File: src/rtl/proc_ctrl_fsm.sv
// Instruction-sequencing control FSM for one distributed-processor core.
// Decodes the instruction class in opcode[7:4] and drives ALU selects, write
// enables, instruction-pointer control and fproc/sync handshakes. Adds a sync
// barrier wait, a terminal DONE state and a wait timeout with a sticky error.
module proc_ctrl_fsm #(
  parameter int unsigned OPCODE_W      = 8,
  parameter int unsigned TIMEOUT_W     = 16,
  parameter int unsigned FPROC_TIMEOUT = 1024,
  parameter int unsigned SYNC_TIMEOUT  = 0
) (
  input  logic                clk,
  input  logic                reset,
  input  logic [OPCODE_W-1:0] opcode,
  input  logic                fproc_ready,
  input  logic                sync_enable,
  input  logic                sync_in,
  input  logic                cstrobe_in,
  output logic [2:0]          alu_opcode,
  output logic                alu_in0_sel,
  output logic [1:0]          alu_in1_sel,
  output logic                c_strobe_enable,
  output logic                reg_write_en,
  output logic                instr_ptr_en,
  output logic [1:0]          instr_ptr_load_en,
  output logic                qclk_load_en,
  output logic                write_pulse_en,
  output logic                fproc_out_ready,
  output logic                sync_out_ready,
  output logic                done,
  output logic                timeout_err
);

  localparam logic [3:0] C_PULSE_WRITE      = 4'd1;
  localparam logic [3:0] C_PULSE_WRITE_TRIG = 4'd2;
  localparam logic [3:0] C_REG_ALU          = 4'd3;
  localparam logic [3:0] C_JUMP_I           = 4'd4;
  localparam logic [3:0] C_JUMP_COND        = 4'd5;
  localparam logic [3:0] C_INC_QCLK         = 4'd6;
  localparam logic [3:0] C_ALU_FPROC        = 4'd7;
  localparam logic [3:0] C_JUMP_FPROC       = 4'd8;
  localparam logic [3:0] C_SYNC             = 4'd9;
  localparam logic [3:0] C_DONE             = 4'd10;

  localparam logic [1:0] SEL_REG   = 2'd0;
  localparam logic [1:0] SEL_QCLK  = 2'd1;
  localparam logic [1:0] SEL_FPROC = 2'd2;

  localparam logic [1:0] LD_INC  = 2'd0;
  localparam logic [1:0] LD_IMM  = 2'd1;
  localparam logic [1:0] LD_ALU  = 2'd2;

  localparam bit                   FPROC_TO_EN = (FPROC_TIMEOUT != 0);
  localparam bit                   SYNC_TO_EN  = (SYNC_TIMEOUT != 0);
  localparam logic [TIMEOUT_W-1:0] FPROC_LAST  = TIMEOUT_W'(FPROC_TIMEOUT - 1);
  localparam logic [TIMEOUT_W-1:0] SYNC_LAST   = TIMEOUT_W'(SYNC_TIMEOUT - 1);
  localparam logic [TIMEOUT_W-1:0] CNT_MAX     = '1;

  typedef enum logic [3:0] {
    S_INIT, S_ALU_PROC, S_INC_QCLK, S_JUMP_COND,
    S_AFP_WAIT, S_JFP_WAIT, S_SYNC_WAIT, S_DONE, S_ERR
  } state_t;

  state_t               r_state;
  logic [TIMEOUT_W-1:0] r_wait_cnt;
  logic                 r_src_fproc;

  logic [3:0] w_class;
  logic       w_fproc_expire;
  logic       w_sync_expire;
  logic [1:0] w_hold_sel;
  logic       w_unused_opcode;

  assign w_class         = opcode[7:4];
  assign w_unused_opcode = ^opcode;
  assign w_fproc_expire  = FPROC_TO_EN && (r_wait_cnt == FPROC_LAST);
  assign w_sync_expire   = SYNC_TO_EN && (r_wait_cnt == SYNC_LAST);
  assign w_hold_sel      = r_src_fproc ? SEL_FPROC : SEL_REG;

  // State, saturating wait counter and held ALU operand source.
  always_ff @(posedge clk) begin
    if (reset) begin
      r_state     <= S_INIT;
      r_wait_cnt  <= '0;
      r_src_fproc <= 1'b0;
    end else begin
      case (r_state)
        S_INIT: begin
          r_wait_cnt <= '0;
          case (w_class)
            C_REG_ALU:    begin r_state <= S_ALU_PROC;  r_src_fproc <= 1'b0; end
            C_JUMP_COND:  begin r_state <= S_JUMP_COND; r_src_fproc <= 1'b0; end
            C_INC_QCLK:   r_state <= S_INC_QCLK;
            C_ALU_FPROC:  r_state <= S_AFP_WAIT;
            C_JUMP_FPROC: r_state <= S_JFP_WAIT;
            C_SYNC:       if (sync_enable) r_state <= S_SYNC_WAIT;
            C_DONE:       r_state <= S_DONE;
            default:      r_state <= S_INIT;
          endcase
        end
        S_ALU_PROC, S_INC_QCLK, S_JUMP_COND: r_state <= S_INIT;
        S_AFP_WAIT, S_JFP_WAIT: begin
          if (fproc_ready) begin
            r_state     <= (r_state == S_AFP_WAIT) ? S_ALU_PROC : S_JUMP_COND;
            r_src_fproc <= 1'b1;
          end else if (w_fproc_expire) begin
            r_state <= S_ERR;
          end else if (r_wait_cnt != CNT_MAX) begin
            r_wait_cnt <= r_wait_cnt + TIMEOUT_W'(1);
          end
        end
        S_SYNC_WAIT: begin
          if (sync_in) begin
            r_state <= S_INIT;
          end else if (w_sync_expire) begin
            r_state <= S_ERR;
          end else if (r_wait_cnt != CNT_MAX) begin
            r_wait_cnt <= r_wait_cnt + TIMEOUT_W'(1);
          end
        end
        S_DONE:  r_state <= S_DONE;
        S_ERR:   r_state <= S_ERR;
        default: r_state <= S_INIT;
      endcase
    end
  end

  // Control outputs decoded from state, opcode and handshake inputs.
  always_comb begin
    alu_opcode        = opcode[2:0];
    alu_in0_sel       = opcode[3];
    alu_in1_sel       = SEL_REG;
    c_strobe_enable   = 1'b0;
    reg_write_en      = 1'b0;
    instr_ptr_en      = 1'b0;
    instr_ptr_load_en = LD_INC;
    qclk_load_en      = 1'b0;
    write_pulse_en    = 1'b0;
    fproc_out_ready   = 1'b0;
    sync_out_ready    = 1'b0;
    done              = 1'b0;
    timeout_err       = 1'b0;
    if (!reset) begin
      case (r_state)
        S_INIT: begin
          case (w_class)
            C_PULSE_WRITE: begin
              write_pulse_en = 1'b1;
              instr_ptr_en   = 1'b1;
            end
            C_PULSE_WRITE_TRIG: begin
              write_pulse_en  = 1'b1;
              c_strobe_enable = 1'b1;
              instr_ptr_en    = cstrobe_in;
            end
            C_JUMP_I: begin
              instr_ptr_en      = 1'b1;
              instr_ptr_load_en = LD_IMM;
            end
            C_INC_QCLK:                fproc_out_ready = 1'b0;
            C_ALU_FPROC, C_JUMP_FPROC: fproc_out_ready = 1'b1;
            C_SYNC: begin
              sync_out_ready = sync_enable;
              instr_ptr_en   = !sync_enable;
            end
            default: ;
          endcase
          if (w_class == C_INC_QCLK) alu_in1_sel = SEL_QCLK;
        end
        S_ALU_PROC: begin
          alu_in1_sel  = w_hold_sel;
          reg_write_en = 1'b1;
          instr_ptr_en = 1'b1;
        end
        S_INC_QCLK: begin
          alu_in1_sel  = SEL_QCLK;
          qclk_load_en = 1'b1;
          instr_ptr_en = 1'b1;
        end
        S_JUMP_COND: begin
          alu_in1_sel       = w_hold_sel;
          instr_ptr_en      = 1'b1;
          instr_ptr_load_en = LD_ALU;
        end
        S_AFP_WAIT, S_JFP_WAIT: alu_in1_sel = SEL_FPROC;
        S_SYNC_WAIT:            instr_ptr_en = sync_in;
        S_DONE:                 done = 1'b1;
        S_ERR: begin
          done        = 1'b1;
          timeout_err = 1'b1;
        end
        default: ;
      endcase
    end
  end

endmodule

File: config.mk
export PLATFORM = ihp-sg13g2
export DESIGN_NAME = proc_ctrl_fsm
export DESIGN_NICKNAME = d
export VERILOG_FILES = /design/src/rtl/proc_ctrl_fsm.sv
export SDC_FILE = /design/constraint.sdc
export NUM_CORES = 1
export LEC_CHECK = 0
export BUFFER_PORTS_ARGS = -buffer_cell sg13g2_buf_2
export CORE_ASPECT_RATIO = 0.75
export CORE_MARGIN = 20
export CORE_UTILIZATION = 35
export DETAILED_ROUTE_END_ITERATION = 10
export PLACE_DENSITY_LB_ADDON = 0.12
export SKIP_LAST_GASP = 1
export SYNTH_ARGS = -nofsm -noshare
export SYNTH_HDL_FRONTEND = slang
export SYNTH_SLANG_ARGS = --single-unit
File: constraint.sdc
create_clock -name clk -period 1.6 [get_ports clk]
set_input_delay 0.08 -clock clk [delete_from_list [all_inputs] [get_ports clk]]
set_output_delay 0.08 -clock clk [all_outputs]
set_load 0.02 [all_outputs]
==> impl_metrics.json, run 1 <==
{
  "detail_route.wl_per_cell_um": 22.1,
  "multi_input_area_um2": 1850,
  "period_share": 0.902,
  "fin_crit_ps": 1440,
  "leakagePower_uw": 0.302,
  "ff2ff_path_depth": 8,
  "drt-initial-drc-count": 85,
  "crit_top_cell": "buf_1",
  "antenna_found_initial": 0,
  "cpPeakStageDelay_ps": 230,
  "use_metal2": 0.108,
  "regToRegStartpoint": "r_wait_cnt[6]",
  "cp_cell_sequence": "buf_1, nor2_1, nand3b_1, buf_1, nor4_1, and2_1, buf_2",
  "layout-area-overhead-vs-synth_pct": 13.6,
  "num_antenna_cells": 0,
  "die_x_um": 149,
  "p_comb_frac": 0.184,
  "stdcell_area_um2": 3560,
  "critPathCaptureType": "output port",
  "start_util": 0.380,
  "cp_num_buf_inv": 3,
  "r2r-end": "r_wait_cnt[10]",
  "portBuffers": 22,
  "crit_family": "simple AND/OR/NAND/NOR gates",
  "p_sw_uw": 278,
  "grt_max_degree": 9,
  "synth_area_per_cell_um2": 13.2,
  "crit_type": "reg -> out",
  "worstHoldStart": "fproc_ready",
  "most-common-layout-cells": "o21ai_1 (31), nor2_1 (28), buf_1 (27)",
  "power_density_nw_per_um2": 337,
  "finalSetupViolations": 0,
  "hold-path-cell-count": 4,
  "cts.sinks": 21,
  "die_h_um": 122,
  "hold_path.class": "in -> reg",
  "postPlaceCellArea_um2": 3460,
  "dpl_worst_slack_ps": 241,
  "fmax_mhz": 693,
  "dr.pass1.iters": 4,
  "skew_ps": 4.18,
  "use_metal4": 0.000264,
  "post-dp-hpwl_um": 5310,
  "fin_ws_ps": 156,
  "fin_nets": 311,
  "netlist_instances": 237,
  "grt_pass1_vias": 1843,
  "clk_latency_ps": 190,
  "p_int_uw": 923,
  "yosys.cell_types.count": 33,
  "syn_area_um2": 3130,
  "htreeDepth": 2,
  "ys_ff_latch": 21,
  "cts_made_buffers": 5,
  "taps": 0,
  "rows": 20,
  "metal3_usage": 0.0949,
  "seq_area_um2": 1030,
  "grt_first_pass_wirelength_um": 10600,
  "layout-drive-gt1-share": 0.124,
  "viasPerCell": 6.10,
  "path_max_fanout": 6,
  "seq_area_frac_synth": 0.328,
  "power_frac_clock": 0.207,
  "cts_buffer_depth": 2,
  "maxSlewHeadroom": 0.873,
  "routed_wl_um": 6600,
  "finalMaxSlewViolations": 0,
  "gp_congestion": 0.453,
  "cp.required_ps": 1520,
  "totalPowerFinal_uw": 1200,
  "final_common_cell": "o21ai_1",
  "maxCapViolations": 0,
  "crit_arrival_ps": 1360,
  "critPathSlowestCell": "dfrbpq_1",
  "num_io_pins": 31,
  "route.antenna.remaining_nets": 0,
  "worstMarginPinSlew_ps": 319,
  "cts-root-buf": "buf_4",
  "coreArea_um2": 8240,
  "design.die.area_um2": 18200,
  "switching_share": 0.232,
  "tns_ps": 0,
  "overflow": 0,
  "num_vias": 1819,
  "hold_end": "r_state[3]",
  "fill_cells": 529,
  "r2r_slack_ps": 190,
  "grt.total_usage": 0.0504,
  "rsz0062_at_grt": "no",
  "hold_violations": 0,
  "ctsResizeCount": 0,
  "status": "complete, no violations",
  "yosys_warnings": 1,
  "ir_drop_mv": 3.31,
  "drv_fanout": 0,
  "clk_pin_slew_ps": 40,
  "drc_errors": 0,
  "pwr-share-seq": 0.609,
  "cts_tree": "done",
  "grt.busiest_layer": "Metal2",
  "start_kind": "flip-flop"
}
## worst max path at each step
stage                             start              to  slack [ps]  cells past startpoint
after floorplan              r_state[1]   r_wait_cnt[3]         310                      8
after global placement    r_wait_cnt[6]  r_wait_cnt[10]         240                      8
after detailed placement  r_wait_cnt[6]   r_wait_cnt[0]         240                      8
after CTS                    r_state[0]  alu_in1_sel[0]         130                      7
after global routing         r_state[0]  sync_out_ready          20                      7
final                        r_state[0]  sync_out_ready         160                      7
## kinds of logic (layout without fill, tap and decap cells)
| kind of cell | Yosys count | after routing | synth area share |
|---|---|---|---|
| DFF | 21 | 21 | 0.328 |
| other | 1 | 21 | 0.00232 |
| xor gates and xnor gates | 1 | 1 | 0.00463 |
| buffers and inverters | 23 | 64 | 0.0776 |
| and+or+nand+nor | 132 | 132 | 0.409 |
| AOI/OAI and AO/OA | 59 | 59 | 0.178 |
## synth_stat cells (all sizes together)
master  number  area [um^2]
nand4        3         32.7
tiehi        1         7.26
or2          7         67.1
nor3        13          118
nand3b       3         38.1
nor2        28          203
a21o         3         38.1
a221oi       1         14.5
and2        15          136
or4          5         74.4
nor2b       11         99.8
nand2       12         90.7
nand2b       7         63.5
xnor2        1         14.5
a22oi        4         43.4
o21ai       31          281
buf         16          203
and3         2         25.4
or3          5         65.3
nand3        7         63.5
inv          7         39.9
dfrbpq      21         1030
a21oi       20          181
and4         2         29.0
nor4        12          174
## sequential cells by signal, summed over array words and instances (netlist names)
register and cells:
r_src_fproc 1, r_wait_cnt 16, r_state 4
## metrics by stage
step | hold slack (ps) | utilization | cells
5_1_grt | 160 | 0.432 | 298
2_1_floorplan | 224 | - | 257
4_1_cts | 146 | 0.431 | 297
6_report | 147 | 0.432 | 298
3_5_place_dp | 160 | 0.420 | 289
3_3_place_gp | 160 | 0.420 | 289
## power by group through the flow
stage | clock [uW] | sequential, uW | combinational [uW]
after floorplan | 0 | 738 | 173
after global placement | 0 | 741 | 220
after detailed placement | 0 | 741 | 217
after CTS | 256 | 731 | 219
after global routing | 280 | 731 | 246
final | 249 | 731 | 222
## layer usage
metal   wire length [um]  vias to the layer above
Metal1                 -                      951
Metal2              3190                      833
Metal3              3310                       35
Metal4                91                        0
Metal5                 0                        -
## worst min-delay path: stages
cell and delay, ps:
buf_2 70, nor2_1 40, nor2_1 60, nor3_1 40
## what timing repair did
item,CTS,global route
setup buffers,0,1
setup endpoints to repair,0,1
hold buffers,0,0
## layout make-up
cell class                      instances  share of cell area
Clock buffer                            5              0.0204
Sequential cell                        21               0.289
Tie cell                               21              0.0428
Timing Repair Buffer                   49               0.111
Multi-Input combinational cell        192               0.521
Clock inverter                          3             0.00459
Inverter                                7              0.0112
No activity file was read; power rests on OpenSTA's default activity.
==> run 2, diff against run 1 <==
--- a/config.mk
+++ b/config.mk
@@ -6,7 +6,7 @@
 export NUM_CORES = 1
 export LEC_CHECK = 0
 export BUFFER_PORTS_ARGS = -buffer_cell sg13g2_buf_2
-export CORE_ASPECT_RATIO = 0.75
+export CORE_ASPECT_RATIO = 1.5
 export CORE_MARGIN = 20
 export CORE_UTILIZATION = 35
 export DETAILED_ROUTE_END_ITERATION = 10
==> run 2 against run 1 <==
Final cell count decreased by 0.34%. Count of clock-buffer cells in the layout unchanged. Routed wire length decreased by 1.8%. Critical path type is now reg -> reg. Critical endpoint is now r_wait_cnt[14].
==> impl_metrics.json, run 2 (same netlist as run 1, synthesis figures left out) <==
{
  "grt_max_degree": 9,
  "htreeDepth": 2,
  "coreArea_um2": 8420,
  "leakagePower_uw": 0.309,
  "fin_nets": 310,
  "holdBufCountCts": 0,
  "top_register": "r_wait_cnt",
  "period_share": 0.908,
  "hold_path.class": "in -> reg",
  "cpPeakStageDelay_ps": 280,
  "critPathCaptureType": "flip-flop",
  "status": "complete, no violations",
  "hold_violations": 0,
  "tns_ps": 0,
  "cp.required_ps": 1680,
  "most-common-layout-cells": "o21ai_1 (31), nor2_1 (28), buf_1 (25)",
  "overflow": 0,
  "use_metal4": 0,
  "maxCapViolations": 0,
  "cts.sinks": 21,
  "path_max_fanout": 5,
  "cts_buffer_depth": 2,
  "rows": 29,
  "whs_ps": 143,
  "drc_errors": 0,
  "biggestRegsByFlops": "r_wait_cnt x16, r_state x4, r_src_fproc x1",
  "postCtsSetupBuffers": 0,
  "ctsResizeCount": 0,
  "routed_wl_um": 6480,
  "metal3_usage": 0.0653,
  "dr.pass1.iters": 4,
  "num_vias": 1799,
  "cts-root-buf": "buf_4",
  "rsz0062_at_grt": "no",
  "wl_metal3_um": 2390,
  "largest_reg_flops": 16,
  "start_kind": "flip-flop",
  "maxSlewHeadroom": 0.864,
  "clk_pin_slew_ps": 50,
  "antenna_found_initial": 0,
  "power_density_nw_per_um2": 337,
  "layout-drive-gt1-share": 0.128,
  "critPathSlowestCell": "nand4_1",
  "cp_cell_sequence": "nand4_1, buf_1, nor4_2, and4_1, nor2_1, o21ai_1, a21oi_1",
  "die_h_um": 156,
  "cts_made_buffers": 5,
  "worstMarginPinSlew_ps": 342,
  "layout-area-overhead-vs-synth_pct": 13.4,
  "crit_arrival_ps": 1530,
  "clk_latency_ps": 200,
  "portBuffers": 22,
  "metal2_length_um": 3850,
  "finalMaxSlewViolations": 0,
  "fin_ws_ps": 147,
  "fin_util": 0.422,
  "fin_crit_ps": 1450,
  "drv_fanout": 0,
  "dpl_worst_slack_ps": 148,
  "wl_metal4_um": 234,
  "design.die.area_um2": 18300,
  "post-dp-hpwl_um": 5140,
  "detail_route.wl_per_cell_um": 21.8,
  "cts_tree": "done",
  "num_antenna_cells": 0,
  "num_io_pins": 31,
  "viasPerCell": 6.06,
  "route.antenna.remaining_nets": 0,
  "grt_first_pass_wirelength_um": 10400,
  "gp_congestion": 0.504,
  "use_metal2": 0.151,
  "crit_family": "simple AND/OR/NAND/NOR gates",
  "fmax_mhz": 688,
  "cp_num_buf_inv": 1,
  "ir_drop_mv": 2.10,
  "drt-initial-drc-count": 174,
  "grt.total_usage": 0.0511,
  "die_x_um": 117,
  "grt_pass1_vias": 1728,
  "start_util": 0.372,
  "crit_type": "reg -> reg",
  "final_common_cell": "o21ai_1",
  "finalSetupViolations": 0,
  "fill_cells": 562,
  "taps": 0,
  "grt.busiest_layer": "Metal2",
  "skew_ps": 2.92
}
-- run 2: area by class of cell --
class | count | area [um^2] | share of cell area
clock buffers | 5 | 72.6 | 0.0204
clock inverters | 3 | 16.3 | 0.00459
inverters | 7 | 39.9 | 0.0112
multi-input cells | 192 | 1850 | 0.522
flip-flops and latches | 21 | 1030 | 0.289
tie cells | 21 | 152 | 0.0429
repair buffers | 48 | 390 | 0.110
-- run 2: through the flow --
stage,instance area (um^2),power (uW),cells
after floorplan,3280,912,257
after global routing,3550,1260,297
after CTS,3550,1210,297
after global placement,3470,956,289
after detailed placement,3470,954,289
final,3550,1200,297
-- run 2: worst min-delay path: cells and delay by family --
| family | cells | cell delay (ps) |
|---|---|---|
| simple gates | 3 | 140 |
| buf+inv | 1 | 80 |
-- run 2: path summary, 6_finish.rpt --
check                                       to  slack, ps     startpoint  cells after the start
worst max-delay path            r_wait_cnt[14]        150  r_wait_cnt[6]                      7
worst min register to register     r_src_fproc        320    r_src_fproc                      2
worst min-delay path                r_state[3]        140    fproc_ready                      4
worst max register to register  r_wait_cnt[14]        150  r_wait_cnt[6]                      7
-- run 2: report_power, final --
group          switching (uW)  total (uW)  internal, uW
sequential               10.2         732           722
combinational             134         213          79.1
clock                     131         252           121
total                     275        1200           922
-- run 2: routing by layer --
metal   vias to the layer above  part of all wire
Metal5                        -                 0
Metal2                      806              0.59
Metal1                      950                 -
Metal3                       43              0.37
Metal4                        0             0.036
==> run 3, diff against run 2 <==
--- a/config.mk
+++ b/config.mk
@@ -6,7 +6,7 @@
 export NUM_CORES = 1
 export LEC_CHECK = 0
 export BUFFER_PORTS_ARGS = -buffer_cell sg13g2_buf_2
-export CORE_ASPECT_RATIO = 1.5
+export CORE_ASPECT_RATIO = 0.5
 export CORE_MARGIN = 20
 export CORE_UTILIZATION = 35
 export DETAILED_ROUTE_END_ITERATION = 10
==> run 3 against run 2 <==
Flip-flop and latch count is the same. Core utilization grew 1.4 points. First-iteration DRC count shrank 57%. Clock skew grew 3.4 ps. Sequential power is essentially flat. Cell area shrank 0.87%. Count of clock-buffer cells in the layout is the same. Hold slack gained 12 ps. Non-clock buffer count shrank 5. Critical path type is now reg -> out. Critical path depth is the same. Via count shrank 0.56%. Maximum frequency shrank 3.3%.
==> impl_metrics.json, run 3 (same netlist as run 1, synthesis figures left out) <==
{
  "cpPeakStageDelay_ps": 260,
  "layout-area-overhead-vs-synth_pct": 12.4,
  "biggestRegsByFlops": "r_wait_cnt x16, r_state x4, r_src_fproc x1",
  "cts-root-buf": "buf_4",
  "detail_route.wl_per_cell_um": 21.4,
  "critPathCaptureType": "output port",
  "fin_nets": 305,
  "overflow": 0,
  "p_comb_frac": 0.178,
  "pwr-share-seq": 0.616,
  "drt-initial-drc-count": 75,
  "drc_errors": 0,
  "ir_drop_mv": 1.73,
  "fin_util": 0.437,
  "htreeDepth": 2,
  "fmax_mhz": 665,
  "cp_cell_sequence": "buf_1, nor2_1, nand3b_1, nor3_1, nand3_1, nand2b_1, buf_2",
  "grt_pass1_vias": 1761,
  "highest_layer": "Metal4",
  "start_util": 0.388,
  "gp_congestion": 0.548,
  "maxSlewHeadroom": 0.884,
  "routed_wl_um": 6240,
  "grt_first_pass_wirelength_um": 10300,
  "dr.pass1.iters": 4,
  "skew_ps": 6.31,
  "top_register": "r_wait_cnt",
  "drv_fanout": 0,
  "cts_buffer_depth": 2,
  "fin_ws_ps": 97.3,
  "post-dp-hpwl_um": 4890,
  "die_x_um": 174,
  "design.die.area_um2": 18600,
  "rows": 16,
  "worstMarginPinSlew_ps": 290,
  "clk_latency_ps": 190,
  "switching_share": 0.227,
  "most-common-layout-cells": "o21ai_1 (31), nor2_1 (27), buf_2 (24)",
  "dpl_worst_slack_ps": 215,
  "grt_max_degree": 9,
  "leakagePower_uw": 0.288,
  "num_io_pins": 31,
  "critPathLaunch": "r_state[2]",
  "cp_num_buf_inv": 2,
  "fin_cells": 292,
  "die_h_um": 107,
  "critPathSlowestCell": "dfrbpq_1",
  "period_share": 0.939,
  "dp_cells": 282,
  "clk_pin_slew_ps": 50,
  "portBuffers": 22,
  "whs_ps": 155,
  "cts_tree": "done",
  "num_vias": 1789,
  "hold_path.class": "in -> reg",
  "num_antenna_cells": 0,
  "r2r_slack_ps": 200,
  "wl_metal4_um": 121,
  "viasPerCell": 6.13,
  "crit_path_end": "alu_in1_sel[0]",
  "power_density_nw_per_um2": 338,
  "fin_crit_ps": 1500,
  "power_frac_clock": 0.207,
  "regToRegStartpoint": "r_state[2]",
  "largest_reg_flops": 16,
  "path_max_fanout": 8,
  "metal2_length_um": 2980,
  "p_sw_uw": 271,
  "grt.total_usage": 0.0467,
  "crit_arrival_ps": 1420,
  "holdBufCountCts": 0,
  "cts.sinks": 21,
  "maxCapViolations": 0,
  "coreArea_um2": 8070,
  "p_int_uw": 920,
  "ff2ff_path_depth": 6,
  "final_common_cell": "o21ai_1",
  "wl_metal3_um": 3140,
  "hold_violations": 0,
  "finalMaxSlewViolations": 0,
  "taps": 0,
  "antenna_found_initial": 0,
  "finalSetupViolations": 0,
  "status": "complete, no violations",
  "cts_made_buffers": 5,
  "r2r-end": "r_wait_cnt[4]",
  "layout-drive-gt1-share": 0.137,
  "fill_cells": 535,
  "crit_type": "reg -> out",
  "tns_ps": 0,
  "crit_family": "simple AND/OR/NAND/NOR gates",
  "route.antenna.remaining_nets": 0,
  "cp_num_cells": 7,
  "cp.required_ps": 1520,
  "start_kind": "flip-flop"
}
run 3: cell type report:
class                           instances  area [um^2]  area share
Clock buffer                            5         72.6      0.0206
Clock inverter                          3         16.3     0.00463
Inverter                                7         39.9      0.0113
Multi-Input combinational cell        192         1860       0.527
Sequential cell                        21         1030       0.292
Tie cell                               21          152      0.0433
Timing Repair Buffer                   43          356       0.101
run 3: metrics by stage:
step | area [um^2] | total power (uW)
final | 3520 | 1190
after floorplan | 3280 | 912
after global placement | 3420 | 948
after global routing | 3520 | 1240
after detailed placement | 3420 | 948
after CTS | 3510 | 1200
run 3: worst min path at each step:
| stage | to | startpoint | cells after the start |
|---|---|---|---|
| 2_1_floorplan | write_pulse_en | opcode[7] | 1 |
| 3_3_place_gp | alu_opcode[1] | opcode[1] | 0 |
| 3_5_place_dp | alu_opcode[1] | opcode[1] | 0 |
| 4_1_cts | r_wait_cnt[6] | reset | 3 |
| 5_1_grt | alu_in0_sel | opcode[3] | 0 |
| 6_report | r_wait_cnt[6] | reset | 3 |
run 3: worst register-to-register path: stages (launching register included):
cell      delay, ps
dfrbpq_1        280
nand2b_1        180
nor2_1           90
o21ai_1         120
or4_2           340
buf_1           150
o21ai_1         110
run 3: metal layers:
metal,vias up,GRT usage
Metal1,937,-
Metal2,820,0.110
Metal3,32,0.0810
Metal4,0,0.000258
Metal5,-,0
run 3: power by group through the flow:
stage	Clock, uW	Sequential (uW)	Combinational (uW)
finish	246	733	211
global route	279	733	233
CTS	260	732	206
detailed placement	0	742	207
global placement	0	741	207
floorplan	0	738	173
run 3: timing repair:
action,4_1_cts,5_1_grt
hold endpoints to repair,0,0
setup endpoints to repair,0,4
setup buffers,0,2
resized for setup,0,1
